Note: the PDK is modified. The flow below ran on ASAP7 with modified .lib files, in which the cells' delays, pin capacitances and power were randomly rescaled. The results are therefore not those of the original ASAP7. The other PDK files (.lef, .gds, wire RC) are unchanged.

--- src/rtl/ping_scheduler.sv ---
// Round-robin sequencer sharing one ultrasonic ping engine across NUM_SENSORS sensors.
// Fires one sensor at a time, waits for echo or timeout, converts to mm, then holds a guard gap.
module ping_scheduler #(
  parameter int NUM_SENSORS    = 4,
  parameter int SEL_W          = 2,
  parameter int GAP_CYCLES     = 1000,
  parameter int TIMEOUT_CYCLES = 6000
) (
  input  logic                       clk,
  input  logic                       reset,
  input  logic                       enable,
  input  logic [NUM_SENSORS-1:0]     sensor_mask,
  output logic                       ping_start,
  output logic [SEL_W-1:0]           ping_sel,
  input  logic                       ping_done,
  input  logic                       ping_fail,
  input  logic [15:0]                ping_time,
  output logic [16*NUM_SENSORS-1:0]  dist_flat,
  output logic [NUM_SENSORS-1:0]     dist_valid,
  output logic                       update,
  output logic [SEL_W-1:0]           update_sel,
  output logic                       cycle_done
);

  localparam int CNT_MAX = (TIMEOUT_CYCLES > GAP_CYCLES) ? TIMEOUT_CYCLES : GAP_CYCLES;
  localparam int CW      = $clog2(CNT_MAX + 1);

  typedef enum logic [2:0] {IDLE, SELECT, START, WAIT, GAP} state_t;

  state_t           state;
  logic [SEL_W-1:0] cur;
  logic             first;
  logic [CW-1:0]    cnt;

  logic [SEL_W:0]   base;
  logic [SEL_W-1:0] pick;
  logic             found;
  logic             wrap;
  logic [19:0]      prod;
  logic [15:0]      mm;

  assign ping_sel = cur;

  // Two passes give "next set bit at or after base, else lowest set bit" without a modulo.
  always_comb begin
    base  = first ? '0 : ({1'b0, cur} + 1'b1);
    pick  = '0;
    found = 1'b0;
    for (int unsigned j = 0; j < NUM_SENSORS; j++) begin
      if (!found && sensor_mask[j] && ((SEL_W+1)'(j) >= base)) begin
        found = 1'b1;
        pick  = SEL_W'(j);
      end
    end
    for (int unsigned j = 0; j < NUM_SENSORS; j++) begin
      if (!found && sensor_mask[j]) begin
        found = 1'b1;
        pick  = SEL_W'(j);
      end
    end
    wrap = !first && (pick <= cur);
  end

  // mm = time_us * 11 / 64; the 14-bit quotient always fits in 16 bits.
  assign prod = 20'(ping_time) * 20'd11;
  assign mm   = {2'b00, prod[19:6]};

  always_ff @(posedge clk) begin
    if (reset) begin
      state      <= IDLE;
      cur        <= '0;
      first      <= 1'b1;
      cnt        <= '0;
      ping_start <= 1'b0;
      dist_flat  <= '0;
      dist_valid <= '0;
      update     <= 1'b0;
      update_sel <= '0;
      cycle_done <= 1'b0;
    end else begin
      ping_start <= 1'b0;
      update     <= 1'b0;
      cycle_done <= 1'b0;
      case (state)
        IDLE: begin
          if (enable && (sensor_mask != '0)) state <= SELECT;
        end
        SELECT: begin
          if (found) begin
            cur        <= pick;
            first      <= 1'b0;
            cycle_done <= wrap;
            ping_start <= 1'b1;
            state      <= START;
          end else begin
            first <= 1'b1;
            state <= IDLE;
          end
        end
        START: begin
          cnt   <= '0;
          state <= WAIT;
        end
        WAIT: begin
          if (ping_done) begin
            for (int unsigned i = 0; i < NUM_SENSORS; i++) begin
              if (SEL_W'(i) == cur) begin
                dist_flat[16*i +: 16] <= mm;
                dist_valid[i]         <= 1'b1;
              end
            end
            update     <= 1'b1;
            update_sel <= cur;
            cnt        <= '0;
            state      <= GAP;
          end else if (ping_fail || (cnt == CW'(TIMEOUT_CYCLES - 1))) begin
            for (int unsigned i = 0; i < NUM_SENSORS; i++) begin
              if (SEL_W'(i) == cur) dist_valid[i] <= 1'b0;
            end
            update     <= 1'b1;
            update_sel <= cur;
            cnt        <= '0;
            state      <= GAP;
          end else begin
            cnt <= cnt + 1'b1;
          end
        end
        GAP: begin
          if (cnt == CW'(GAP_CYCLES - 1)) begin
            cnt   <= '0;
            first <= !enable;
            state <= enable ? SELECT : IDLE;
          end else begin
            cnt <= cnt + 1'b1;
          end
        end
        default: state <= IDLE;
      endcase
    end
  end

endmodule
--- config.mk ---
export PLATFORM = asap7
export DESIGN_NAME = ping_scheduler
export DESIGN_NICKNAME = d
export VERILOG_FILES = /design/src/rtl/ping_scheduler.sv
export SDC_FILE = /design/constraint.sdc
export NUM_CORES = 1
export LEC_CHECK = 0
export ABC_CLOCK_PERIOD_IN_PS = 390
export BC_NLDM_LIB_FILES = /design/modified/asap7sc7p5t_AO_RVT_FF_nldm_211120.lib /design/modified/asap7sc7p5t_INVBUF_RVT_FF_nldm_220122.lib /design/modified/asap7sc7p5t_OA_RVT_FF_nldm_211120.lib /design/modified/asap7sc7p5t_SIMPLE_RVT_FF_nldm_211120.lib /design/modified/asap7sc7p5t_SEQ_RVT_FF_nldm_220123.lib
export BUFFER_PORTS_ARGS = -buffer_cell BUFx4_ASAP7_75t_R
export CAP_MARGIN = 40
export CORE_ASPECT_RATIO = 1.4
export CORE_UTILIZATION = 40
export CORNER = BC
export CTS_CLUSTER_SIZE = 8
export DETAILED_ROUTE_END_ITERATION = 6
export GPL_TIMING_DRIVEN = 0
export PLACE_DENSITY_LB_ADDON = 0.1
export SYNTH_ARGS = -nofsm -noshare
export SYNTH_HDL_FRONTEND = slang
export SYNTH_SLANG_ARGS = --single-unit
--- constraint.sdc ---
# times in ps, capacitances in fF
create_clock -name clk -period 390 [get_ports clk]
set_input_delay 117 -clock clk [delete_from_list [all_inputs] [get_ports clk]]
set_output_delay 117 -clock clk [all_outputs]
set_load 1 [all_outputs]
--- asap7_excerpts/config.mk ---
# Excerpt of asap7/config.mk
# A value set with ?= is a default, which the design's own settings replace.
export DONT_USE_CELLS          = *x1p*_ASAP7* *xp*_ASAP7*
export DONT_USE_CELLS          += SDF* ICG*
export PLACE_DENSITY ?= 0.60
export MIN_ROUTING_LAYER       ?= M2
export MIN_CLK_ROUTING_LAYER   ?= M4
export MAX_ROUTING_LAYER       ?= M7
--- asap7_excerpts/tech.lef ---
# Excerpt of asap7/lef/asap7_tech_1x_201209.lef
LAYER M1
  TYPE ROUTING ;
  DIRECTION VERTICAL ;
  PITCH 0.036 ;
  WIDTH 0.018 ;
END M1
LAYER M2
  TYPE ROUTING ;
  DIRECTION HORIZONTAL ;
  WIDTH 0.018 ;
  PITCH 0.045 0.036 ;
END M2
LAYER M3
  TYPE ROUTING ;
  DIRECTION VERTICAL ;
  PITCH 0.036 ;
  WIDTH 0.018 ;
END M3
LAYER M4
  TYPE ROUTING ;
  DIRECTION HORIZONTAL ;
  PITCH 0.048 ;
  WIDTH 0.024 ;
END M4
LAYER M5
  TYPE ROUTING ;
  DIRECTION VERTICAL ;
  PITCH 0.048 ;
  WIDTH 0.024 ;
END M5
LAYER M6
  TYPE ROUTING ;
  DIRECTION HORIZONTAL ;
  PITCH 0.064 ;
  WIDTH 0.032 ;
END M6
LAYER M7
  TYPE ROUTING ;
  DIRECTION VERTICAL ;
  PITCH 0.064 ;
  WIDTH 0.032 ;
  TYPE ROUTING ;
  DIRECTION VERTICAL ;
END M7
# Excerpt of asap7/lef/asap7sc7p5t_28_R_1x_220121a.lef
SITE asap7sc7p5t
  CLASS CORE ;
  SIZE 0.054 BY 0.270 ;
END asap7sc7p5t
--- asap7_excerpts/setRC.tcl ---
# Excerpt of asap7/setRC.tcl
# kohm/um and fF/um, for estimates until the routed wires are extracted.
set_layer_rc -layer M2 -resistance 4.62311E-02 -capacitance 1.84542E-01
set_layer_rc -layer M3 -resistance 3.63251E-02 -capacitance 1.53955E-01
set_layer_rc -layer M4 -resistance 2.03083E-02 -capacitance 1.89434E-01
set_layer_rc -layer M5 -resistance 1.93005E-02 -capacitance 1.71593E-01
set_layer_rc -layer M6 -resistance 1.18619E-02 -capacitance 1.76146E-01
set_layer_rc -layer M7 -resistance 1.25311E-02 -capacitance 1.47030E-01
set_wire_rc -signal -resistance 3.23151E-02 -capacitance 1.73323E-01
set_wire_rc -clock -resistance 5.13971E-02 -capacitance 1.44549E-01
--- asap7_excerpts/modified/cells.lib ---
/* modified .lib: these are not the original PDK's values */
/* An excerpt, not the whole library; the values are the modified ones that the flow read. It holds,
   for a selection of cell families, the type with the most instances after synthesis. It also
   covers part of the worst setup path after layout. Some of that path's arcs have their delay
   table, with only the index points near the path's slews and loads. Of an arc's conditions, only
   those that set its delay on the path are kept. Further tables are examples, with their first few
   index points only. All files have the units and conditions of the first. Everything else is left
   out. */
/* /design/modified/asap7sc7p5t_AO_RVT_FF_nldm_211120.lib (modified) */
library (asap7sc7p5t_AO_RVT_FF_nldm_211120) {
  delay_model : table_lookup;
  capacitive_load_unit (1,ff);
  leakage_power_unit : "1pW";
  time_unit : "1ps";
  voltage_unit : "1V";
  nom_voltage : 0.77;
  lu_table_template (delay_template_7x7_x1) {
    variable_1 : input_net_transition;
    variable_2 : total_output_net_capacitance;
  }
  power_lut_template (power_template_7x7_x1) {
    variable_1 : input_transition_time;
    variable_2 : total_output_net_capacitance;
  }
  cell (AO21x1_ASAP7_75t_R) {
    area : 0.08748;
    leakage_power () {
      value : 84.4756;
    }
    pin (Y) {
      direction : output;
      function : "(A1 * A2) + (B)";
      max_capacitance : 46.08;
      internal_power () {
        related_pin : "B";
        when : "(!A1 * !A2)";
        rise_power (power_template_7x7_x1) {
          index_1 ("5, 10, 20");
          index_2 ("0.72, 1.44, 2.88");
          values ( \
            "0.19681, 0.206068, 0.214098", \
            "0.18736, 0.194978, 0.203289", \
            "0.181826, 0.188733, 0.197509" \
          );
        }
      }
    }
    pin (A1) {
      direction : input;
      capacitance : 0.75021;
      rise_capacitance : 0.75021;
      fall_capacitance : 0.740032;
    }
    pin (A2) {
      direction : input;
      capacitance : 0.767349;
      rise_capacitance : 0.767349;
      fall_capacitance : 0.767141;
    }
    pin (B) {
      direction : input;
      capacitance : 0.7677;
      rise_capacitance : 0.75845;
      fall_capacitance : 0.7677;
    }
  }
  cell (AOI211x1_ASAP7_75t_R) {
    area : 0.17496;
    pin (Y) {
      direction : output;
      function : "(!A1 * !B * !C) + (!A2 * !B * !C)";
      max_capacitance : 46.08;
      timing () {
        related_pin : "A2";
        timing_sense : negative_unate;
        timing_type : combinational;
        cell_fall (delay_template_7x7_x1) {
          index_1 ("10, 20");
          index_2 ("0.72, 1.44, 2.88");
          values ( \
            "7.48519, 9.29966, 12.6869", \
            "9.25025, 11.0136, 14.4741" \
          );
        }
      }
    }
    pin (A1) {
      direction : input;
      capacitance : 1.10808;
      rise_capacitance : 1.09759;
      fall_capacitance : 1.10808;
    }
    pin (A2) {
      direction : input;
      capacitance : 1.20637;
      rise_capacitance : 1.18724;
      fall_capacitance : 1.20637;
    }
    pin (B) {
      direction : input;
      capacitance : 1.17984;
      rise_capacitance : 1.1601;
      fall_capacitance : 1.17984;
    }
    pin (C) {
      direction : input;
      capacitance : 1.28221;
      rise_capacitance : 1.28221;
      fall_capacitance : 1.28022;
    }
  }
}
/* /design/modified/asap7sc7p5t_INVBUF_RVT_FF_nldm_220122.lib (modified) */
library (asap7sc7p5t_INVBUF_RVT_FF_nldm_211120) {
  lu_table_template (delay_template_7x7_x1) {
    variable_1 : input_net_transition;
    variable_2 : total_output_net_capacitance;
  }
  cell (BUFx2_ASAP7_75t_R) {
    area : 0.0729;
    leakage_power () {
      value : 150.473;
    }
    pin (Y) {
      direction : output;
      function : "A";
      max_capacitance : 92.16;
    }
    pin (A) {
      direction : input;
      capacitance : 0.623205;
      rise_capacitance : 0.623205;
      fall_capacitance : 0.622842;
    }
  }
  cell (BUFx4_ASAP7_75t_R) {
    area : 0.10206;
    pin (Y) {
      direction : output;
      function : "A";
      max_capacitance : 184.32;
      timing () {
        related_pin : "A";
        timing_sense : positive_unate;
        timing_type : combinational;
        cell_rise (delay_template_7x7_x1) {
          index_1 ("5, 10");
          index_2 ("2.88, 5.76, 11.52, 23.04");
          values ( \
            "17.9418, 20.6091, 25.1072, 33.219", \
            "19.4929, 22.2241, 26.7628, 34.855" \
          );
        }
      }
    }
    pin (A) {
      direction : input;
      capacitance : 0.628523;
      rise_capacitance : 0.628523;
      fall_capacitance : 0.628008;
    }
  }
  cell (INVx1_ASAP7_75t_R) {
    area : 0.04374;
    leakage_power () {
      value : 53.4906;
    }
    pin (Y) {
      direction : output;
      function : "!A";
      max_capacitance : 46.08;
      timing () {
        related_pin : "A";
        timing_sense : negative_unate;
        timing_type : combinational;
        cell_rise (delay_template_7x7_x1) {
          index_1 ("5, 10, 20");
          index_2 ("0.72, 1.44");
          values ( \
            "4.22141, 5.82654", \
            "5.42272, 7.19338", \
            "7.1228, 9.47477" \
          );
        }
      }
    }
    pin (A) {
      direction : input;
      capacitance : 0.676879;
      rise_capacitance : 0.676841;
      fall_capacitance : 0.676879;
    }
  }
}
/* /design/modified/asap7sc7p5t_OA_RVT_FF_nldm_211120.lib (modified) */
library (asap7sc7p5t_OA_RVT_FF_nldm_211120) {
  lu_table_template (delay_template_7x7_x1) {
    variable_1 : input_net_transition;
    variable_2 : total_output_net_capacitance;
  }
  power_lut_template (power_template_7x7_x1) {
    variable_1 : input_transition_time;
    variable_2 : total_output_net_capacitance;
  }
  cell (OA211x2_ASAP7_75t_R) {
    area : 0.11664;
    leakage_power () {
      value : 121.956;
    }
    pin (Y) {
      direction : output;
      function : "(A1 * B * C) + (A2 * B * C)";
      max_capacitance : 92.16;
      timing () {
        related_pin : "A2";
        timing_sense : positive_unate;
        timing_type : combinational;
        cell_rise (delay_template_7x7_x1) {
          index_1 ("10, 20, 40");
          index_2 ("1.44, 2.88");
          values ( \
            "11.2632, 12.8653", \
            "12.8494, 14.4406", \
            "15.1827, 16.814" \
          );
        }
      }
      internal_power () {
        related_pin : "C";
        when : "(!A1 * A2 * B)";
        rise_power (power_template_7x7_x1) {
          index_1 ("5, 10, 20");
          index_2 ("1.44, 2.88");
          values ( \
            "0.324107, 0.33258", \
            "0.321102, 0.329288", \
            "0.317371, 0.324287" \
          );
        }
      }
    }
    pin (A1) {
      direction : input;
      capacitance : 0.508696;
      rise_capacitance : 0.504441;
      fall_capacitance : 0.508696;
    }
    pin (A2) {
      direction : input;
      capacitance : 0.536194;
      rise_capacitance : 0.535863;
      fall_capacitance : 0.536194;
    }
    pin (B) {
      direction : input;
      capacitance : 0.410796;
      rise_capacitance : 0.410796;
      fall_capacitance : 0.404474;
    }
    pin (C) {
      direction : input;
      capacitance : 0.420425;
      rise_capacitance : 0.420425;
      fall_capacitance : 0.412793;
    }
  }
}
/* /design/modified/asap7sc7p5t_SIMPLE_RVT_FF_nldm_211120.lib (modified) */
library (asap7sc7p5t_SIMPLE_RVT_FF_nldm_250407) {
  lu_table_template (delay_template_7x7) {
    variable_1 : input_net_transition;
    variable_2 : total_output_net_capacitance;
  }
  cell (AND2x2_ASAP7_75t_R) {
    area : 0.08748;
    cell_leakage_power : 90.4756;
    leakage_power () {
      value : 90.4756;
    }
    pin (Y) {
      direction : output;
      function : "(A * B)";
      max_capacitance : 92.16;
    }
    pin (A) {
      direction : input;
      capacitance : 0.576838;
      rise_capacitance : 0.576838;
      fall_capacitance : 0.565321;
    }
    pin (B) {
      direction : input;
      capacitance : 0.588551;
      rise_capacitance : 0.587662;
      fall_capacitance : 0.588551;
    }
  }
  cell (AND4x1_ASAP7_75t_R) {
    area : 0.10206;
    pin (Y) {
      direction : output;
      function : "(A * B * C * D)";
      max_capacitance : 46.08;
      timing () {
        related_pin : "B";
        timing_sense : positive_unate;
        timing_type : combinational;
        cell_rise (delay_template_7x7) {
          index_1 ("5, 10, 20");
          index_2 ("0.72, 1.44");
          values ( \
            "19.5217, 22.2992", \
            "20.3982, 23.1686", \
            "22.2881, 25.0526" \
          );
        }
      }
    }
    pin (A) {
      direction : input;
      capacitance : 0.670742;
      rise_capacitance : 0.669516;
      fall_capacitance : 0.670742;
    }
    pin (B) {
      direction : input;
      capacitance : 0.626136;
      rise_capacitance : 0.626136;
      fall_capacitance : 0.615382;
    }
    pin (C) {
      direction : input;
      capacitance : 0.624353;
      rise_capacitance : 0.624353;
      fall_capacitance : 0.612645;
    }
    pin (D) {
      direction : input;
      capacitance : 0.642657;
      rise_capacitance : 0.642657;
      fall_capacitance : 0.630205;
    }
  }
  cell (FAx1_ASAP7_75t_R) {
    area : 0.20412;
    cell_leakage_power : 190.513;
    leakage_power () {
      value : 190.513;
    }
    pin (CON) {
      direction : output;
      function : "(!A * !B) + (!A * !CI) + (!B * !CI)";
      max_capacitance : 46.08;
      timing () {
        related_pin : "CI";
        timing_sense : negative_unate;
        timing_type : combinational;
        when : "(!A * B)";
        cell_rise (delay_template_7x7) {
          index_1 ("5, 10");
          index_2 ("2.88, 5.76");
          values ( \
            "14.4584, 23.1208", \
            "15.3312, 24.0212" \
          );
        }
      }
    }
    pin (SN) {
      direction : output;
      function : "(A * B * !CI) + (A * !B * CI) + (!A * B * CI) + (!A * !B * !CI)";
      max_capacitance : 46.08;
    }
    pin (A) {
      direction : input;
      capacitance : 2.47237;
      rise_capacitance : 2.47237;
      fall_capacitance : 2.47009;
    }
    pin (B) {
      direction : input;
      capacitance : 2.7128;
      rise_capacitance : 2.70884;
      fall_capacitance : 2.7128;
    }
    pin (CI) {
      direction : input;
      capacitance : 1.99806;
      rise_capacitance : 1.99534;
      fall_capacitance : 1.99806;
    }
  }
  cell (NAND2x1_ASAP7_75t_R) {
    area : 0.08748;
    cell_leakage_power : 90.5483;
    leakage_power () {
      value : 90.5483;
    }
    pin (Y) {
      direction : output;
      function : "(!A) + (!B)";
      max_capacitance : 46.08;
      timing () {
        related_pin : "A";
        timing_sense : negative_unate;
        timing_type : combinational;
        cell_rise (delay_template_7x7) {
          index_1 ("5, 10, 20");
          index_2 ("0.72, 1.44, 2.88");
          values ( \
            "5.89375, 7.41547, 10.3735", \
            "7.13942, 8.67023, 11.6484", \
            "9.34367, 11.1651, 14.2606" \
          );
        }
      }
    }
    pin (A) {
      direction : input;
      capacitance : 1.29478;
      rise_capacitance : 1.29478;
      fall_capacitance : 1.25437;
    }
    pin (B) {
      direction : input;
      capacitance : 1.29666;
      rise_capacitance : 1.29473;
      fall_capacitance : 1.29666;
    }
  }
  cell (NOR2x1_ASAP7_75t_R) {
    area : 0.08748;
    cell_leakage_power : 43.1205;
    leakage_power () {
      value : 43.1205;
    }
    pin (Y) {
      direction : output;
      function : "(!A * !B)";
      max_capacitance : 46.08;
      timing () {
        related_pin : "A";
        timing_sense : negative_unate;
        timing_type : combinational;
        cell_rise (delay_template_7x7) {
          index_1 ("5, 10");
          index_2 ("0.72, 1.44, 2.88");
          values ( \
            "6.10934, 7.81028, 11.1371", \
            "7.20671, 8.96194, 12.3054" \
          );
        }
      }
    }
    pin (A) {
      direction : input;
      capacitance : 1.12212;
      rise_capacitance : 1.08433;
      fall_capacitance : 1.12212;
    }
    pin (B) {
      direction : input;
      capacitance : 1.13732;
      rise_capacitance : 1.13732;
      fall_capacitance : 1.1353;
    }
  }
  cell (OR3x1_ASAP7_75t_R) {
    area : 0.08748;
    cell_leakage_power : 81.5435;
    leakage_power () {
      value : 81.5435;
    }
    pin (Y) {
      direction : output;
      function : "(A) + (B) + (C)";
      max_capacitance : 46.08;
      timing () {
        related_pin : "A";
        timing_sense : positive_unate;
        timing_type : combinational;
        cell_rise (delay_template_7x7) {
          index_1 ("5, 10, 20");
          index_2 ("0.72, 1.44");
          values ( \
            "5.89146, 7.119", \
            "6.7214, 7.95049", \
            "7.85502, 9.10181" \
          );
        }
      }
    }
    pin (A) {
      direction : input;
      capacitance : 0.790971;
      rise_capacitance : 0.790971;
      fall_capacitance : 0.789485;
    }
    pin (B) {
      direction : input;
      capacitance : 0.741956;
      rise_capacitance : 0.727767;
      fall_capacitance : 0.741956;
    }
    pin (C) {
      direction : input;
      capacitance : 0.781984;
      rise_capacitance : 0.766127;
      fall_capacitance : 0.781984;
    }
  }
  cell (TIELOx1_ASAP7_75t_R) {
    area : 0.04374;
    cell_leakage_power : 1.38074;
    leakage_power () {
      value : 1.38074;
    }
    pin (L) {
      direction : output;
      function : "0";
    }
  }
  cell (XNOR2x2_ASAP7_75t_R) {
    area : 0.16038;
    pin (Y) {
      direction : output;
      function : "(A * B) + (!A * !B)";
      max_capacitance : 92.16;
      timing () {
        related_pin : "B";
        timing_sense : negative_unate;
        timing_type : combinational;
        when : "!A";
        cell_fall (delay_template_7x7) {
          index_1 ("20, 40, 80");
          index_2 ("1.44, 2.88");
          values ( \
            "23.7965, 26.0247", \
            "26.0694, 28.2771", \
            "29.2511, 31.4421" \
          );
        }
      }
    }
    pin (A) {
      direction : input;
      capacitance : 0.876614;
      rise_capacitance : 0.871422;
      fall_capacitance : 0.876614;
    }
    pin (B) {
      direction : input;
      capacitance : 0.821615;
      rise_capacitance : 0.821615;
      fall_capacitance : 0.743756;
    }
  }
  cell (XOR2x2_ASAP7_75t_R) {
    area : 0.16038;
    cell_leakage_power : 198.727;
    leakage_power () {
      value : 198.727;
    }
    pin (Y) {
      direction : output;
      function : "(A * !B) + (!A * B)";
      max_capacitance : 92.16;
    }
    pin (A) {
      direction : input;
      capacitance : 0.806619;
      rise_capacitance : 0.744162;
      fall_capacitance : 0.806619;
    }
    pin (B) {
      direction : input;
      capacitance : 0.876209;
      rise_capacitance : 0.876209;
      fall_capacitance : 0.870912;
    }
  }
}
/* /design/modified/asap7sc7p5t_SEQ_RVT_FF_nldm_220123.lib (modified) */
library (asap7sc7p5t_SEQ_RVT_FF_nldm_220123) {
  lu_table_template (delay_template_7x7) {
    variable_1 : input_net_transition;
    variable_2 : total_output_net_capacitance;
  }
  power_lut_template (passive_power_template_7x1) {
    variable_1 : input_transition_time;
  }
  cell (DFFHQNx1_ASAP7_75t_R) {
    area : 0.2916;
    leakage_power () {
      value : 238.103;
    }
    pin (QN) {
      direction : output;
      function : "IQN";
      max_capacitance : 46.08;
      timing () {
        related_pin : "CLK";
        timing_sense : non_unate;
        timing_type : rising_edge;
        cell_rise (delay_template_7x7) {
          index_1 ("5, 10");
          index_2 ("0.72, 1.44");
          values ( \
            "28.3541, 31.1524", \
            "29.6754, 32.4402" \
          );
        }
      }
    }
    pin (CLK) {
      direction : input;
      capacitance : 0.464589;
      rise_capacitance : 0.46053;
      fall_capacitance : 0.464589;
      internal_power () {
        when : "(!D * !QN)";
        fall_power (passive_power_template_7x1) {
          index_1 ("5, 10, 20");
          values ( \
            "0.737237, 0.731286, 0.72599" \
          );
        }
      }
    }
    pin (D) {
      direction : input;
      capacitance : 0.553001;
      rise_capacitance : 0.553001;
      fall_capacitance : 0.551138;
    }
    ff (IQN,IQNN) {
      clocked_on : "CLK";
      next_state : "!D";
    }
  }
}
(results with the modified .lib)
# The excerpt's cells in the synthesized netlist
# synth_cell_usage
cell	count	total_area_um2
INVx1	95	4.155
DFFHQNx1	84	24.494
AO21x1	53	4.636
OA211x2	42	4.899
AND2x2	38	3.324
BUFx2	31	2.260
NAND2x1	28	2.449
OR3x1	25	2.187
XOR2x2	22	3.528
NOR2x1	18	1.575
XNOR2x2	15	2.406
FAx1	12	2.449
AND4x1	5	0.510
AOI211x1	3	0.525
TIELOx1	1	0.044
other types (31)	195	23.051
all cells	667	82.494

# Worst setup path after layout, arc by arc
# With extracted wires. A load is pins plus wire; the timer also models wire resistance, so a delay can differ from the table's value at that load.
# layout_launch
path_type	input to register
port_arrival_ps	117.0
# layout_arcs
cell	pins	edges	wire_delay_in_ps	in_slew_ps	output_load_fF	arc_delay_ps	t_out_ps
BUFx4	A -> Y	rise -> rise	0.0	0.1	6.76	19.7	136.7
BUFx2	A -> Y	rise -> rise	0.3	15.7	9.80	27.2	164.1
XNOR2x2	B -> Y	rise -> fall	0.5	33.7	2.02	26.2	190.8
FAx1	CI -> CON	fall -> rise	0.1	9.0	4.85	21.0	211.9
FAx1	CON -> SN	rise -> fall	0.0	41.6	3.56	15.5	227.4
XNOR2x2	A -> Y	fall -> rise	0.4	42.9	9.82	32.3	260.0
AND3x1	B -> Y	rise -> rise	0.6	31.2	1.86	24.0	284.6
AND4x1	B -> Y	rise -> rise	0.1	15.6	1.40	24.0	308.7
AOI211x1	A2 -> Y	rise -> fall	0.1	14.0	0.95	8.7	317.6
XOR2x2	A -> Y	fall -> rise	0.1	11.1	4.20	25.1	342.7
OA211x2	A2 -> Y	rise -> rise	1.6	16.4	0.61	11.4	355.7
# layout_capture
arrival_ps	355.7
t_required_ps	430.6
setup_slack_ps	74.8

(results with the modified .lib)
==> results.tsv <==
stage	metric	value	unit
outcome	status	complete, no violations	
clock_network	cts_setup_buffers	0	
clock_network	clock_latency	49	ps
placed_design	hpwl	1.49	mm
grt	grt_usage	8.43	%
die	die_w	14.1	um
synth	async_flop_share	0	%
power	total_power	1.11	mW
cells_and_area	instances_no_fill	903	
sta	slew_headroom	77.9	%
sta	worst_slack	74.8	ps
synth	synth.distinct_cells	46	
synth	synth_top_area_share	29.7	%
clock_network	clkSlewWorstSetupHoldPaths	21	ps
grt	grt_max_degree	15	
synth	synth_common_cells	INVx1, DFFHQNx1, AO21x1, OA211x2	
routing	vias	6163	
placed_design	io_buffer_count	89	
setup_path	max_stage_delay	36	ps
routing	wirelength	1.84	mm
routing	drc	0	
setup_path	end_kind	flip-flop	
sta	tightest_slew	70.6	ps
cells_and_area	syn_to_final_growth	18.3	%
synth	synth_flop_cell	DFFHQNx1	
clock_network	htreeDepth	3	
hold_path	hold_path.class	flip-flop to flip-flop	
cells_and_area	drive_above_1_share	45.1	%
clock_network	root_buffer	BUFx4	
placed_design	dp_slack	23.0	ps
setup_path	slowest_stage	FAx1	
routing	routedWlPerCell	2.04	um
routing	drt-vias-per-instance	6.83	
setup_path	critPathMaxFanout	10	
synth	yosys_warnings	1	
sta	max_freq	3170	MHz
power	vdd_ir_drop_max	2970	uV
grt	grt_pass1_vias	5965	
setup_path	critical_path_arrival	356	ps
synth	synth_area	82.5	um2
clock_network	numCtsBuffers	9	
synth	synth_area_leaders	DFFHQNx1, OA211x2, AO21x1	
clock_network	cts_num_sinks	84	
synth	avgSynthCellArea	0.124	um2
die	rows	62	
synth	yosysTopAreaCell	DFFHQNx1	
run	maxCapViolations	0	
setup_path	worst_setup_path_start_kind	primary input	
synth	syn_inst	667	
sta	setup_violations	0	
placed_design	place_inst	887	
setup_path	crit_top_cell	XNOR2x2	
sta	finalCritPeriodShare	80.8	%
grt	grt-ovfl-total	0	
die	die_y	19.0	um
setup_path	path_class	primary input to flip-flop	
power	power.static_leakage	92.6	nW
sta	finClkSkew	3.89	ps
routing	antenna_left	0	
routing	first_iter_violations	81	
clock_network	cts_resized	0	
grt	grt_pass1_wl	2.93	mm
sta	rsz0062_at_grt	no	
synth	ys_ff_latch	84	
die	io-pin-count	100	
sta	setup_tns	0	ps
setup_path	crit_chain	BUFx4 -> BUFx2 -> XNOR2x2 -> FAx1 -> XNOR2x2 -> AND3x1 -> AND4x1 -> AOI211x1 -> XOR2x2 -> OA211x2	
clock_network	holdBufCountCts	0	
synth	yosys.cell_count.top_type	INVx1	
setup_path	cp.required	431	ps
power	powerDensity	11400	nW/um2
cells_and_area	diodes	0	
die	start_util	40.7	%
routing	first_pass_iters	4	
clock_network	cts_max_path_buffers	2	
sta	period_needed	315	ps
die	die_area	268	um2
synth	seq_area_frac_synth	29.7	%
sta	hold_viol	0	
placed_design	gp_congestion	0.553	
die	core-area	202	um2
cells_and_area	final_nets	811	
clock_network	cts_tree	done	
sta	drv_slew	0	
==> layer usage <==
layer | GRT usage (%) | wire, um
M3 | 19.5 | 1020
M2 | 16.8 | 653
M6 | 0 | 0
M4 | 1.65 | 99
M5 | 2.51 | 63
M7 | 0 | 0
==> metrics by stage <==
| step | hold slack (ps) | instance area (um2) | utilization [%] |
|---|---|---|---|
| floorplan | 31.9 | 82.8 | - |
| global placement | 33.0 | 95.5 | 47.2 |
| detailed placement | 33.2 | 95.5 | 47.2 |
| CTS | 33.4 | 97.6 | 48.2 |
| global route | 34.4 | 97.6 | 48.2 |
| finish | 33.3 | 97.6 | 48.2 |
==> report_power, final <==
part           total, mW  switching [mW]  leakage [nW]  internal [mW]
combinational      0.457           0.226          67.7          0.231
sequential         0.343         0.00481          21.8          0.338
clock              0.309           0.114          3.03          0.195
total               1.11           0.346          92.6          0.764
==> worst paths after layout <==
| kind | slack [ps] | start | cells past startpoint | endpoint |
|---|---|---|---|---|
| hold / removal | 33 | dist_flat[22] | 2 | dist_flat[22] |
| hold reg to reg | 33 | dist_flat[22] | 2 | dist_flat[22] |
| setup reg to reg | 210 | state[1] | 6 | dist_flat[25] |
| setup / recovery | 75 | ping_time[13] | 10 | dist_flat[59] |
==> sequential cells by signal, summed over array words and instances, names as in the netlist <==
signal,flops
dist_valid,4
ping_start,1
cycle_done,1
cnt,13
state,3
dist_flat,56
ping_sel,2
update,1
first,1
update_sel,2
==> final cells by class <==
type,count,area (um2)
Fill cell,1097,105
Multi-Input combinational cell,441,50.1
Sequential cell,84,24.5
Timing Repair Buffer,89,9.08
Inverter,99,4.42
Tap cell,124,3.62
Buffer,42,3.48
Clock buffer,14,1.92
Tie cell,8,0.350
Clock inverter,2,0.160
==> critical path: cells and delay by family <==
kind                     cells  cell delay, ps
XOR/XNOR                     3              84
AND/OR/NAND/NOR              2              48
buffers and inverters        2              47
adder cells (fa/ha/maj)      1              36
AO/OA/AOI/OAI                2              20
==> cells in the final DEF, fill, tap and decap left out, types with 22 or more instances in the layout <==
master / n
AO21x1: 53
BUFx4: 98
XOR2x2: 22
BUFx2: 32
NAND2x1: 28
DFFHQNx1: 84
OA21x2: 38
OA211x2: 42
INVx1: 95
AND3x1: 30
OR3x1: 25
AND2x2: 38
==> logic make-up (layout without fill, tap and decap cells) <==
| family | Yosys count | in the layout | synth area share, % |
|---|---|---|---|
| AO/OA/AOI/OAI | 183 | 183 | 25.5 |
| adder cells (fa/ha/maj) | 20 | 20 | 4.24 |
| XOR/XNOR | 40 | 40 | 7.83 |
| flip-flops | 84 | 84 | 29.7 |
| other | 1 | 8 | 0.0530 |
| buffers and inverters | 141 | 246 | 9.58 |
| AND/OR/NAND/NOR | 198 | 198 | 23.2 |
No activity file was read; power rests on OpenSTA's default activity.
